**src/rtl/demux_pkg.sv**
```systemverilog
// ============================================================================
// Module      : demux_pkg
// Description : Shared channel count, select width and select type for the
//               1-to-4 stream demultiplexer.
// Revision    : 1.0
// ============================================================================
`default_nettype none

package demux_pkg;

  localparam int NUM_CH = 4;
  localparam int SEL_W  = 2;

  typedef logic [SEL_W-1:0] sel_t;

endpackage : demux_pkg

`default_nettype wire

```
**src/rtl/demux_slot.sv**
```systemverilog
// ============================================================================
// Module      : demux_slot
// Description : One-entry valid/data holding register for a single channel.
// Revision    : 1.0
// ============================================================================
`default_nettype none

module demux_slot #(
  parameter int W = 8
) (
  input  logic         clk,
  input  logic         rst_n,
  input  logic         load,
  input  logic         drain,
  input  logic [W-1:0] d,
  output logic         valid,
  output logic [W-1:0] q
);

  logic         r_valid;
  logic [W-1:0] r_data;

  // A load wins over a drain so a same-cycle drain and refill keeps the slot full.
  always_ff @(posedge clk or negedge rst_n) begin
    if (!rst_n) begin
      r_valid <= 1'b0;
      r_data  <= '0;
    end else if (load) begin
      r_valid <= 1'b1;
      r_data  <= d;
    end else if (drain) begin
      r_valid <= 1'b0;
    end
  end

  assign valid = r_valid;
  assign q     = r_data;

endmodule : demux_slot

`default_nettype wire

```
**src/rtl/demux4_stream.sv**
```systemverilog
// ============================================================================
// Module      : demux4_stream
// Description : Registered 1-to-4 valid/ready stream demultiplexer with
//               per-channel delivery counters.
// Revision    : 1.0
// ============================================================================
`default_nettype none

module demux4_stream
  import demux_pkg::*;
#(
  parameter int W     = 8,
  parameter int CNT_W = 8
) (
  input  logic                    clk,
  input  logic                    rst_n,
  input  logic                    in_valid,
  output logic                    in_ready,
  input  sel_t                    in_sel,
  input  logic [W-1:0]            in_data,
  output logic [NUM_CH-1:0]       out_valid,
  input  logic [NUM_CH-1:0]       out_ready,
  output logic [NUM_CH*W-1:0]     out_data,
  output logic [NUM_CH*CNT_W-1:0] cnt
);

  logic              w_accept;
  logic [NUM_CH-1:0] w_load;
  logic [NUM_CH-1:0] w_drain;

  // Ready looks through to the selected consumer so a full channel can refill
  // in the same cycle it drains.
  assign in_ready = ~out_valid[in_sel] | out_ready[in_sel];
  assign w_accept = in_valid & in_ready;

  generate
    for (genvar c = 0; c < NUM_CH; c++) begin : g_ch
      logic [CNT_W-1:0] r_cnt;

      assign w_load[c]  = w_accept & (in_sel == sel_t'(c));
      assign w_drain[c] = out_valid[c] & out_ready[c];

      demux_slot #(
        .W(W)
      ) u_slot (
        .clk   (clk),
        .rst_n (rst_n),
        .load  (w_load[c]),
        .drain (w_drain[c]),
        .d     (in_data),
        .valid (out_valid[c]),
        .q     (out_data[c*W +: W])
      );

      always_ff @(posedge clk or negedge rst_n) begin
        if (!rst_n) begin
          r_cnt <= '0;
        end else if (w_drain[c]) begin
          r_cnt <= r_cnt + CNT_W'(1);
        end
      end

      assign cnt[c*CNT_W +: CNT_W] = r_cnt;
    end
  endgenerate

endmodule : demux4_stream

`default_nettype wire
```
**config.mk**
```make
export PLATFORM = ihp-sg13g2
export DESIGN_NAME = demux4_stream
export DESIGN_NICKNAME = d
export VERILOG_FILES = /design/src/rtl/demux_pkg.sv /design/src/rtl/demux_slot.sv /design/src/rtl/demux4_stream.sv
export SDC_FILE = /design/constraint.sdc
export NUM_CORES = 1
export LEC_CHECK = 0
export BUFFER_PORTS_ARGS = -buffer_cell sg13g2_buf_2
export CORE_MARGIN = 35
export CORE_UTILIZATION = 40
export CTS_BUF_LIST = sg13g2_buf_16
export DETAILED_ROUTE_END_ITERATION = 10
export PLACE_DENSITY_LB_ADDON = 0.1
export SLEW_MARGIN = 20
export SYNTH_ARGS = -nofsm -noshare
export SYNTH_HDL_FRONTEND = slang
export SYNTH_SLANG_ARGS = --single-unit
```
**constraint.sdc**
```tcl
create_clock -name clk -period 0.8 [get_ports clk]
set_input_delay 0.12 -clock clk [delete_from_list [all_inputs] [get_ports clk]]
set_output_delay 0.12 -clock clk [all_outputs]
set_load 0.01 [all_outputs]
```
**After elaboration in Yosys (flattened, before gate mapping)**

Index checks and enable logic that the tools add are counted.

- Add/subtract/negate cells: 4
- Order comparisons: 1
- Eq/ne operators: 3
- Mux-type cells: 12
- Bitwise gates (word level): 11
- Reductions and logical operators: 5

Operator list:

| cell | count |
|---|---|
| adder 8 x 1 -> 8 bit (second input constant) | 4 |
| 2-to-1 mux 1 bit | 10 |
| bitwise AND 1 bit | 9 |
| nonzero test 2 bit | 4 |
| binary-select mux 1 bit (select 2 bit) | 2 |
| == test 2 bit (second input constant) | 2 |
| < comparator 2 x 3 -> 1 bit (second input constant) | 1 |
| == test 2 x 1 -> 1 bit (second input constant) | 1 |
| logical NOT 2 bit | 1 |
| NOT 1 bit | 1 |
| OR 1 bit | 1 |

- Flip-flop bits (word level): 68
- Input port bits: 17
- Output and inout bits: 69
- Word-level logic and storage cells: 48

**Depth between registers and ports, before layout**

Gate-level depths: netlist of run 1.

- Depth in word-level cells: 7
- Gate-level depth with buffers: 4
- Gate-level depth less buffers: 3

**Hierarchy**

Synthesis of run 1 repeated with hierarchy kept, for this count alone.

- Cell total of the unflattened synthesis: 200
- Area, all modules: 5189.2 µm²

Modules (own cells, without submodules):

| module | times used | cells an instance | area an instance (µm²) | seq. area each (µm²) |
|---|---|---|---|---|
| demux_slot | 4 | 20 | 649.6 | 440.9 |
| demux4_stream | 1 | 120 | 2591.0 | 1567.6 |

**Least setup slack after synthesis of run 1**

OpenSTA, ideal clock, no wires.

- Kind: flip-flop to flip-flop
- Start: register g_ch[2].r_cnt[0]
- End: register g_ch[2].r_cnt[7]
- Setup time: 0.124 ns
- Data arrival time: 0.697 ns
- Required time: 0.676 ns
- Path slack: -0.021 ns
- Cell stages (with the launch flop): 4
- Buffers on the path: 0
- Clock period less this slack: 0.821 ns
- Cells stage by stage: dfrbpq_1 -> nand4_1 -> nor3_1 -> xor2_1

- Longest elaborated chain between the ends: 1

Ends and longest elaborated chain:

| what | RTL line | source |
|---|---|---|
| start, declared | demux4_stream.sv:38 | `logic [CNT_W-1:0] r_cnt;` |
| start signal, assigned | demux4_stream.sv:59 | `r_cnt <= r_cnt + CNT_W'(1);` |
| adder 8 x 1 -> 8 bit | demux4_stream.sv:59 |  |

Every way passes these cells.
A chain may end at the register's enable or synchronous reset.

**Worst setup path after layout of run 1**

- Start: register g_ch[2].u_slot.r_valid
- End: output port in_ready

- Longest elaborated chain between the ends: 4

Ends and longest elaborated chain:

| what | RTL line | source |
|---|---|---|
| start, declared | demux_slot.sv:20 | `logic r_valid;` |
| start signal, assigned | demux_slot.sv:26 | `r_valid <= 1'b0;` |
| start signal, assigned | demux_slot.sv:29 | `r_valid <= 1'b1;` |
| start signal, assigned | demux_slot.sv:32 | `r_valid <= 1'b0;` |
| binary-select mux 1 bit (select 2 bit) | demux4_stream.sv:33 | `assign in_ready = ~out_valid[in_sel] \| out_ready[in_sel];` |
| 2-to-1 mux 1 bit (implied by the code) | demux4_stream.sv:33 |  |
| NOT 1 bit | demux4_stream.sv:33 |  |
| OR 1 bit | demux4_stream.sv:33 |  |
| end, declared | demux4_stream.sv:18 | `output logic in_ready,` |

Every way passes these cells. The select of a mux whose other input is x is not followed.

==> qor.yml, run 1 <==
grt:
  antenna_found_initial: 0
  grt_pass1_wl_um: 16600
  grt.metal2_usage: 0.1125
  grt_util_metal4: 0
  grt_use_metal3: 0.07600
  grt_pass1_vias: 2164
  grt_max_degree: 17
  grt_overflow: 0
  grt-busiest-layer: "Metal2"
  grt_use_total: 0.04621
sta:
  fin_crit_sh: 1.236
  clock.fmax_mhz: 1011
  finalSetupViolations: 29
  period_needed_ns: 0.9888
  finClkSkew_ns: 0.005233
  drv_slew: 0
  worst_slew_pin_slew_ns: 0.1508
  grt_setup_unrepaired: "true"
  max_slew_margin: 0.9399
  drv_fanout: 1
  hold_viol: 0
  final.setup.worst_slack_ns: -0.1888
detailed_routing:
  wl_per_cell_um: 30.41
  drc: 0
  firstDrtPassIters: 4
  drtIter0Drc: 65
  vias_per_cell: 5.270
  vias: 1992
  ant_nets: 0
  drt-total-wl_um: 11500
clock_tree:
  cts_tree: "done"
  path_clk_slew_ns: 0.02
  ctsHoldBuffers: 0
  numCtsBuffers: 17
  cts_root_buf: "buf_16"
  clock_path_buffers: 2
  worst_skew_pair.late_latency_ns: 0.21
  cts_sinks: 68
  htree_levels: 4
synthesis:
  ys_ff_latch: 68
  netlist_area_sq_um: 5115
  synth_cells: 204
  post_synth_num_cell_types: 21
  syn_nets: 221
  ys.warnings.count: 1
  ys_seq_area_frac: 0.6513
  avgSynthCellArea_sq_um: 25.07
placed_design:
  hpwlAfterDp_um: 8788
  gp_congestion: 0.5435
  port_buffers: 85
  dp_cells: 330
final_layout:
  layout_common_cells: "buf_2, dfrbpq_1, buf_1"
  utilization: 0.5971
  antenna_cells: 0
  design.final.nets: 383
  synthToLayoutAreaGrowth_pct: 44.34
  drive_gt1_frac: 0.4153
  stdcell_count: 378
  mostFrequentLayoutCell: "buf_2"
  fillers: 625
outcome:
  status: "complete, but fails checks"
  violations: "fanout limit, setup timing"
worst_setup_path:
  crit_family: "flip-flops"
  critical_path.cell_chain: "nand2b_1, buf_1, mux4_1, buf_2"
  crit_fanout: 2
  critPathArrivalTime_ns: 0.87
  cp.required_ns: 0.68
  end_kind: "primary output"
  cp_slowest_cell: "dfrbpq_2"
  start_kind: "flip-flop"
  critical_path_class: "reg2out"
  worst-path-buf-inv: 2
  cp_slowest_stage_delay_ns: 0.20
power_and_ir_drop:
  p_leak_uw: 0.3746
  ir_drop_uv: 14130
  power.density_nw_per_um2: 1629
die:
  die_y_um: 183.1
  taps: 0
  std_cell_rows: 29
  io_pins: 86
  die_w_um: 183.1
  die-area_sq_um: 33520
  initial_core_util: 0.4136
  coreArea_sq_um: 12370
worst_hold_path:
  holdCritPathClass: "in2reg"
job:
  drv_cap: 0
state kept, by name, indices dropped and copies added (netlist names):
name	flops
g_ch.r_cnt	32
g_ch.u_slot.q	32
g_ch.u_slot.valid	4
worst reg2reg max path, stage by stage (launching register included):
cell and delay (ns):
dfrbpq_2 0.19, nand2b_1 0.06, buf_1 0.08, and4_1 0.15, buf_8 0.10, mux2_1 0.16
layer usage:
layer,vias up,wire [um],part of all wire
Metal5,-,0,0
Metal4,0,23,0.0020
Metal3,8,5133,0.45
Metal2,890,6339,0.55
Metal1,1094,-,-
cell usage after synthesis, drive strengths merged:
cell type | n | area [sq um]
and2 | 4 | 36.29
and3 | 2 | 25.40
and4 | 6 | 87.09
buf | 10 | 132.5
dfrbpq | 68 | 3331
inv | 3 | 16.33
mux2 | 32 | 580.6
mux4 | 1 | 38.10
nand2 | 14 | 101.6
nand2b | 4 | 36.29
nand3 | 13 | 117.9
nand4 | 6 | 65.32
nor2 | 2 | 14.52
nor2b | 1 | 12.70
nor3 | 4 | 36.29
o21ai | 2 | 18.14
xnor2 | 26 | 377.4
xor2 | 6 | 87.09
repair_timing:
item                                    in CTS  in global routing
pin swaps                                   16                  9
endpoints found under the setup margin      22                 57
setup buffers                               14                  9
resized for setup                           16                 18
final timing paths:
kind / depth (start not counted) / endpoint / start / slack [ns]
worst max-delay path: 4 / in_ready / g_ch[2].u_slot.valid / -0.19
worst min-delay path: 2 / g_ch[2].u_slot.valid / in_sel[0] / 0.11
worst max register to register: 5 / g_ch[2].u_slot.q[4] / g_ch[2].u_slot.valid / -0.07
worst min register to register: 1 / g_ch[3].r_cnt[7] / g_ch[3].r_cnt[7] / 0.27
max in group asynchronous: 3 / g_ch[3].u_slot.q[1] / rst_n / 0.38
min in group asynchronous: 1 / g_ch[2].u_slot.q[6] / rst_n / 0.14
where the power goes:
group	internal (uW)	total, uW	switching (uW)
clock	3110	4340	1230
combinational	930	1750	821
sequential	5620	5930	314
kinds of logic after synthesis:
kind of cell    synth area share
xor+xnor                 0.09081
simple gates              0.1043
flops                     0.6513
buf+inv                  0.02909
mux                       0.1210
compound gates          0.003547
final cells by class:
type | instances | area (sq um) | share of cell area
clock buffers | 17 | 771.1 | 0.1044
flip-flops and latches | 68 | 3348 | 0.4534
clock inverters | 14 | 76.20 | 0.01032
repair buffers | 153 | 1484 | 0.2010
multi-input cells | 123 | 1687 | 0.2286
inverters | 3 | 16.33 | 0.002212
metrics by stage:
stage / power, uW / setup slack, ns / hold WS [ns] / instance area (sq um) / setup TNS, ns
floorplan: 6599 / 0.003735 / 0.2012 / 5124 / 0
global placement: 7664 / -0.03339 / 0.2660 / 6254 / -0.7924
detailed placement: 7685 / -0.05396 / 0.2685 / 6254 / -1.230
CTS: 12120 / -0.1881 / 0.09852 / 7249 / -1.160
global route: 12500 / -0.2325 / 0.1062 / 7383 / -2.485
finish: 12030 / -0.1888 / 0.1065 / 7383 / -1.093
Power figures use the tool's default switching activity.
==> run 2, diff against run 1 <==
--- a/config.mk
+++ b/config.mk
@@ -7,7 +7,7 @@
 export LEC_CHECK = 0
 export BUFFER_PORTS_ARGS = -buffer_cell sg13g2_buf_2
 export CORE_MARGIN = 35
-export CORE_UTILIZATION = 40
+export CORE_UTILIZATION = 47
 export CTS_BUF_LIST = sg13g2_buf_16
 export DETAILED_ROUTE_END_ITERATION = 10
 export PLACE_DENSITY_LB_ADDON = 0.1
==> run 2 against run 1 <==
Net effect: first-iteration DRC count up 46%; via count up 1.5%; critical endpoint unchanged; register-to-register slack worse by 0.02 ns; hold slack worse by 0.016 ns; non-clock buffer count up 2; wire length down 1.7%; the flow still finishes with violations (fanout limit, setup timing); die area down 9.3%; combinational power about the same; sequential share of layout area up 0.31 points; clock skew down 0.0027 ns.
==> qor.yml, run 2 (synthesis results as in run 1) <==
worst_hold_path:
  holdCritPathClass: "in2reg"
  hp-start: "in_sel[0]"
sta:
  grt_setup_unrepaired: "true"
  hold_viol: 0  # unchanged
  period_needed_ns: 0.9709  # -0.01791 ns
  drv_slew: 0  # unchanged
  clock.fmax_mhz: 1030  # +1.8%
  drv_fanout: 1  # unchanged
  worst_slew_pin_slew_ns: 0.2141  # +0.06335 ns
  tns_ns: -0.9500  # +0.1432 ns
  final.setup.worst_slack_ns: -0.1709  # +0.01791 ns
  finalSetupViolations: 24  # -17%
  finClkSkew_ns: 0.002576  # -0.002657 ns
  fin_crit_sh: 1.214  # -0.02239
  max_slew_margin: 0.9146  # -0.02526
final_layout:
  synthToLayoutAreaGrowth_pct: 43.35
  antenna_cells: 0  # unchanged
  mostFrequentLayoutCell: "buf_2"
  multi_input_area_sq_um: 1675  # -0.75%
  stdcell_count: 378  # unchanged
  design.final.nets: 385  # +0.52%
  layout_common_cells: "buf_2, dfrbpq_1, buf_1"
  final-seq-area_sq_um: 3348  # unchanged
  fillers: 439  # -30%
  drive_gt1_frac: 0.3783  # -0.03704
  utilization: 0.7162  # +0.1192
grt:
  grt_overflow: 0  # unchanged
  grt_use_total: 0.04962  # +0.003409
  grt_max_degree: 17  # unchanged
  grt_pass1_wl_um: 15990  # -3.7%
  grt_pass1_vias: 2184  # +0.92%
  antenna_found_initial: 0  # unchanged
worst_setup_path:
  cp_slowest_stage_delay_ns: 0.19  # about the same
  critical_path.cell_chain: "nand2b_1, buf_2, mux4_1, buf_2"
  end_kind: "primary output"
  critical_path_class: "reg2out"
  r2r_slack_ns: -0.09  # -0.02 ns
  start_kind: "flip-flop"
  crit_top_cell: "buf_2"
  critPathArrivalTime_ns: 0.85  # -0.02 ns
  cp_slowest_cell: "dfrbpq_2"
  crit_fanout: 2  # unchanged
  crit_start: "g_ch[3].u_slot.valid"
  timing.rr.start: "g_ch[3].u_slot.valid"
  cp.required_ns: 0.68  # about the same
detailed_routing:
  drtIter0Drc: 95  # +46%
  wl_metal2_um: 6272  # -1.1%
  vias: 2021  # +1.5%
  drt-total-wl_um: 11300  # -1.7%
  vias_per_cell: 5.347  # +1.5%
  wl_per_cell_um: 29.89  # -1.7%
  drc: 0  # unchanged
  highest_layer: "Metal4"
  ant_nets: 0  # unchanged
  firstDrtPassIters: 4  # unchanged
  metal3_length_um: 5000  # -2.6%
  metal4WireLength_um: 28  # +22%
power_and_ir_drop:
  p_leak_uw: 0.2481  # -34%
  combPwrFrac: 0.148  # +0.002
  swShare: 0.1967  # about the same
  p_clk_frac: 0.359  # -0.002
  p_total_uw: 12010  # -0.13%
  p_switching_uw: 2363  # -0.17%
  intPower_uw: 9650  # -0.12%
  power_frac_seq: 0.493  # about the same
  power.density_nw_per_um2: 1638  # +0.56%
  ir_drop_uv: 19540  # +38%
placed_design:
  hpwlAfterDp_um: 8655  # -1.5%
  dp_slack_ns: -0.04653  # +0.007432 ns
  dp_cells: 335  # +1.5%
  gp_congestion: 0.5313  # -2.2%
  port_buffers: 85  # unchanged
clock_tree:
  cts_tree: "done"
  ctsHoldBuffers: 0  # unchanged
  worst_skew_pair.late_latency_ns: 0.21  # about the same
  numCtsBuffers: 17  # unchanged
  path_clk_slew_ns: 0.02  # about the same
  htree_levels: 4  # unchanged
  cts_sinks: 68  # unchanged
  clock_path_buffers: 2  # unchanged
  cts_root_buf: "buf_16"
die:
  taps: 0  # unchanged
  die_y_um: 174.3  # -4.8%
  die-area_sq_um: 30390  # -9.3%
  std_cell_rows: 26  # -10%
  coreArea_sq_um: 10240  # -17%
  io_pins: 86  # unchanged
  initial_core_util: 0.4996  # +0.08600
  die_w_um: 174.3  # -4.8%
job:
  drv_cap: 0  # unchanged
outcome:
  status: "complete, but fails checks"
  violations: "fanout limit, setup timing"
==> run 2: cell count changes in the layout (fill, tap and decap cells not counted), moves of 2 or more <==
cell / before / now
buf_1: 34 / 47
buf_2: 105 / 98
buf_4: 5 / 1
inv_1: 17 / 15
==> run 2: path summary, 6_finish.rpt <==
check | to | cells past startpoint
worst min register to register | g_ch[0].r_cnt[7] | 1
min in group asynchronous | g_ch[0].u_slot.q[6] | 1
worst min-delay path | g_ch[2].u_slot.valid | 2
max in group asynchronous | g_ch[0].u_slot.q[2] | 3
worst max-delay path | in_ready | 4
worst max register to register | g_ch[3].r_cnt[6] | 5
==> run 2: per-stage QoR <==
stage	cell area (sq um)	hold WS (ns)
final	7332	0.09015
after global routing	7332	0.09981
after CTS	7243	0.08013
after detailed placement	6303	0.2671
after global placement	6303	0.2678
after floorplan	5124	0.2012
==> run 2: final cells by class <==
| type | instances | share of cell area |
|---|---|---|
| multi-input combinational | 123 | 0.2284 |
| timing repair buffer | 155 | 0.1987 |
| clock buffer | 17 | 0.1052 |
| clock inverter | 12 | 0.008909 |
| sequential | 68 | 0.4566 |
| inverter | 3 | 0.002227 |
==> run 2: worst max-delay path, delay by kind of cell, from the launching register on <==
family	cells	cell delay, ns
flip-flops	1	0.19
multiplexers	1	0.18
buffers and inverters	2	0.20
AND/OR/NAND/NOR	1	0.08
==> run 2: power by group through the flow <==
stage               clock network [uW]  registers, uW  logic [uW]
detailed placement                   0           5940        1770
global placement                     0           5930        1740
global route                      4480           5980        1950
floorplan                            0           6150         450
CTS                               4360           5920        1800
finish                            4310           5920        1780
==> run 2: repair_timing <==
| action | 4_1_cts | 5_1_grt |
|---|---|---|
| setup buffers | 12 | 9 |
| pin swaps | 8 | 10 |
| gates resized for setup | 7 | 15 |
| setup endpoints to repair | 26 | 42 |
| endpoints found under the hold margin | 0 | 0 |
==> run 2: layer usage <==
metal   GRT usage  vias up
Metal2     0.1217      914
Metal1          -     1097
Metal5          0        -
Metal4          0        0
Metal3    0.08068       10
==> run 3, diff against run 2 <==
--- a/config.mk
+++ b/config.mk
@@ -5,12 +5,14 @@
 export SDC_FILE = /design/constraint.sdc
 export NUM_CORES = 1
 export LEC_CHECK = 0
+export ABC_AREA = 1
 export BUFFER_PORTS_ARGS = -buffer_cell sg13g2_buf_2
 export CORE_MARGIN = 35
-export CORE_UTILIZATION = 47
+export CORE_UTILIZATION = 48
 export CTS_BUF_LIST = sg13g2_buf_16
 export DETAILED_ROUTE_END_ITERATION = 10
 export PLACE_DENSITY_LB_ADDON = 0.1
+export REMOVE_ABC_BUFFERS = 1
 export SLEW_MARGIN = 20
 export SYNTH_ARGS = -nofsm -noshare
 export SYNTH_HDL_FRONTEND = slang
==> run 3 against run 2 <==
Net effect: the run still ends with fanout limit, setup timing unresolved; core utilization is 5.4 points higher; global-route usage is 0.98 points higher; via count rose by 36%; design area rose by 14%; largest power group unchanged; area after synthesis is 6.6% higher; non-clock buffer count rose by 46; clock power barely moved; count of clock-buffer cells in the layout did not move; synthesized cell count increased by 47%; setup slack got worse by 0.091 ns; critical path depth grew 6; critical endpoint is now g_ch[3].u_slot.q[6].
==> qor.yml, run 3 <==
sta:
  max_slew_margin: 0.9064  # -0.008226
  drv_fanout: 1  # unchanged
  grt_setup_unrepaired: "true"
  clock.fmax_mhz: 941.3  # -8.6%
  finalSetupViolations: 57  # +140%
  final.setup.worst_slack_ns: -0.2624  # -0.09149 ns
  period_needed_ns: 1.062  # +0.09149 ns
  fin_crit_sh: 1.328  # +0.1144
  drv_slew: 0  # unchanged
  worst_slew_pin_slew_ns: 0.2348  # +0.02063 ns
  hold_viol: 0  # unchanged
  finClkSkew_ns: 0.004326  # +0.001750 ns
worst_hold_path:
  holdCritPathClass: "in2reg"
power_and_ir_drop:
  p_total_uw: 12600  # +4.9%
  swShare: 0.2121  # +0.01536
  ir_drop_uv: 13890  # -29%
  intPower_uw: 9931  # +2.9%
  power.density_nw_per_um2: 1512  # -7.7%
  p_switching_uw: 2673  # +13%
  p_leak_uw: 0.2340  # -5.7%
  combPwrFrac: 0.184  # +0.036
  p_clk_frac: 0.341  # -0.018
  power_frac_seq: 0.475  # -0.018
worst_setup_path:
  critPathArrivalTime_ns: 1.15  # +0.30 ns
  crit_top_cell: "nand2_2"
  crit_fanout: 6  # +4
  cp_slowest_cell: "dfrbpq_2"
  cp.required_ns: 0.89  # +0.21 ns
  critical_path_class: "reg2reg"
  crit_family: "simple AND/OR/NAND/NOR gates"
  cp_slowest_stage_delay_ns: 0.18  # about the same
  critical_path.cell_chain: "nor2b_2, nor2_2, nand2_2, nand2_2, buf_2, buf_1, nand3_1, buf_4, nand2_2, nand2_1"
  end_kind: "flip-flop"
  worst-path-buf-inv: 3  # +1
  start_kind: "flip-flop"
final_layout:
  stdcell_count: 513  # +36%
  layout_common_cells: "buf_2, buf_1, dfrbpq_1"
  drive_gt1_frac: 0.4308  # +0.05249
  mostFrequentLayoutCell: "buf_2"
  stdcell_area_sq_um: 8339  # +14%
  design.final.nets: 520  # +35%
  synthToLayoutAreaGrowth_pct: 53.00
  antenna_cells: 0  # unchanged
  fillers: 446  # +1.6%
synthesis:
  synth.area.top_cells: "dfrbpq_1, nand2_1, nand4_1, xnor2_1, xor2_1"
  synth_common_cells: "nand2_1, dfrbpq_1, nand4_1, inv_1, xnor2_1"
  yosysTopAreaCell: "dfrbpq_1"
  ys.warnings.count: 1  # unchanged
  ys.flop_type: "dfrbpq_1"
  avgSynthCellArea_sq_um: 18.23  # -27%
  post_synth_num_cell_types: 20  # -4.8%
  synthDominantCellAreaShare: 0.6112  # -0.04011
  ys_seq_area_frac: 0.6112  # -0.04011
  ys_ff_latch: 68  # unchanged
  synth_cells: 299  # +47%
  synth.most_common_cell: "nand2_1"
  netlist_area_sq_um: 5450  # +6.6%
placed_design:
  gp_congestion: 0.5192  # -2.3%
  dp_cells: 466  # +39%
  hpwlAfterDp_um: 10650  # +23%
  placed_cell_area_sq_um: 6955  # +10%
  port_buffers: 85  # unchanged
  dp_slack_ns: -0.3187  # -0.2721 ns
clock_tree:
  cts_sinks: 68  # unchanged
  cts_tree: "done"
  cts_root_buf: "buf_16"
  htree_levels: 4  # unchanged
  path_clk_slew_ns: 0.02  # about the same
  worst_skew_pair.late_latency_ns: 0.21  # about the same
  clock_path_buffers: 2  # unchanged
  numCtsBuffers: 17  # unchanged
die:
  die_w_um: 176.6  # +1.3%
  die-area_sq_um: 31170  # +2.6%
  die_y_um: 176.6  # +1.3%
  initial_core_util: 0.5034  # +0.003790
  std_cell_rows: 27  # +3.8%
  coreArea_sq_um: 10830  # +5.8%
  taps: 0  # unchanged
  io_pins: 86  # unchanged
job:
  drv_cap: 0  # unchanged
detailed_routing:
  drc: 0  # unchanged
  vias_per_cell: 5.351  # about the same
  drtIter0Drc: 99  # +4.2%
  drt-total-wl_um: 13750  # +22%
  ant_nets: 0  # unchanged
  wl_per_cell_um: 26.81  # -10%
  vias: 2745  # +36%
  firstDrtPassIters: 4  # unchanged
grt:
  grt_pass1_wl_um: 20480  # +28%
  grt_max_degree: 17  # unchanged
  grt_use_total: 0.05945  # +0.009835
  grt_overflow: 0  # unchanged
  antenna_found_initial: 0  # unchanged
  grt_pass1_vias: 2874  # +32%
outcome:
  status: "complete, but fails checks"
  violations: "fanout limit, setup timing"
==> run 3: layer usage <==
layer / vias up / global-route usage / routed length [um]
Metal1: 1455 / - / -
Metal2: 1253 / 0.1508 / 7591
Metal3: 37 / 0.09213 / 5952
Metal4: 0 / 0.001125 / 208
Metal5: - / 0 / 0
==> run 3: worst paths after layout <==
path | startpoint | endpoint | slack (ns) | cells past startpoint
min in group asynchronous | rst_n | g_ch[3].u_slot.q[1] | 0.17 | 1
max in group asynchronous | rst_n | g_ch[0].u_slot.q[0] | 0.32 | 2
hold reg to reg | g_ch[0].r_cnt[7] | g_ch[0].r_cnt[7] | 0.28 | 1
setup / recovery | g_ch[2].u_slot.valid | g_ch[3].u_slot.q[6] | -0.26 | 10
hold / removal | in_data[2] | g_ch[1].u_slot.q[2] | 0.12 | 3
setup reg to reg | g_ch[2].u_slot.valid | g_ch[3].u_slot.q[6] | -0.26 | 10
==> run 3: logic make-up after synthesis <==
| group | after synthesis | share of synthesized area |
|---|---|---|
| flip-flops | 68 | 0.6112 |
| AND/OR/NAND/NOR | 160 | 0.2470 |
| buffers and inverters | 35 | 0.05892 |
| XOR/XNOR | 23 | 0.06125 |
| AO/OA/AOI/OAI | 13 | 0.02164 |
==> run 3: final cells by class <==
class | count | area [sq um] | area share
Clock buffer | 17 | 771.1 | 0.09247
Multi-Input combinational cell | 196 | 2016 | 0.2417
Inverter | 19 | 121.6 | 0.01458
Sequential cell | 68 | 3339 | 0.4003
Clock inverter | 12 | 65.32 | 0.007833
Timing Repair Buffer | 201 | 2027 | 0.2430
==> run 3: worst min-delay path, cell delays in order <==
cell and delay (ns):
buf_2 0.08, nand4_1 0.05, nand2_1 0.04
==> run 3: stage by stage <==
step / hold WS [ns] / utilization / setup TNS (ns)
3_5_place_dp: 0.2718 / 0.6424 / -10.91
5_1_grt: 0.09125 / 0.7702 / -13.49
3_3_place_gp: 0.2690 / 0.6424 / -8.415
6_report: 0.1160 / 0.7702 / -10.03
4_1_cts: 0.09554 / 0.7563 / -8.950
2_1_floorplan: 0.1938 / - / -13.75
==> run 3: repair_timing <==
action,CTS,global route
setup buffers,24,9
pin swaps,9,12
endpoints found under the setup margin,54,67
hold buffers,0,0
resized for setup,51,43
==> run 3: power by group through the flow <==
stage	registers (uW)	clock network (uW)	logic (uW)
2_1_floorplan	6190	0	533
3_3_place_gp	5950	0	2080
3_5_place_dp	5970	0	2120
4_1_cts	5980	4350	2310
5_1_grt	6050	4490	2560
6_report	5990	4300	2320
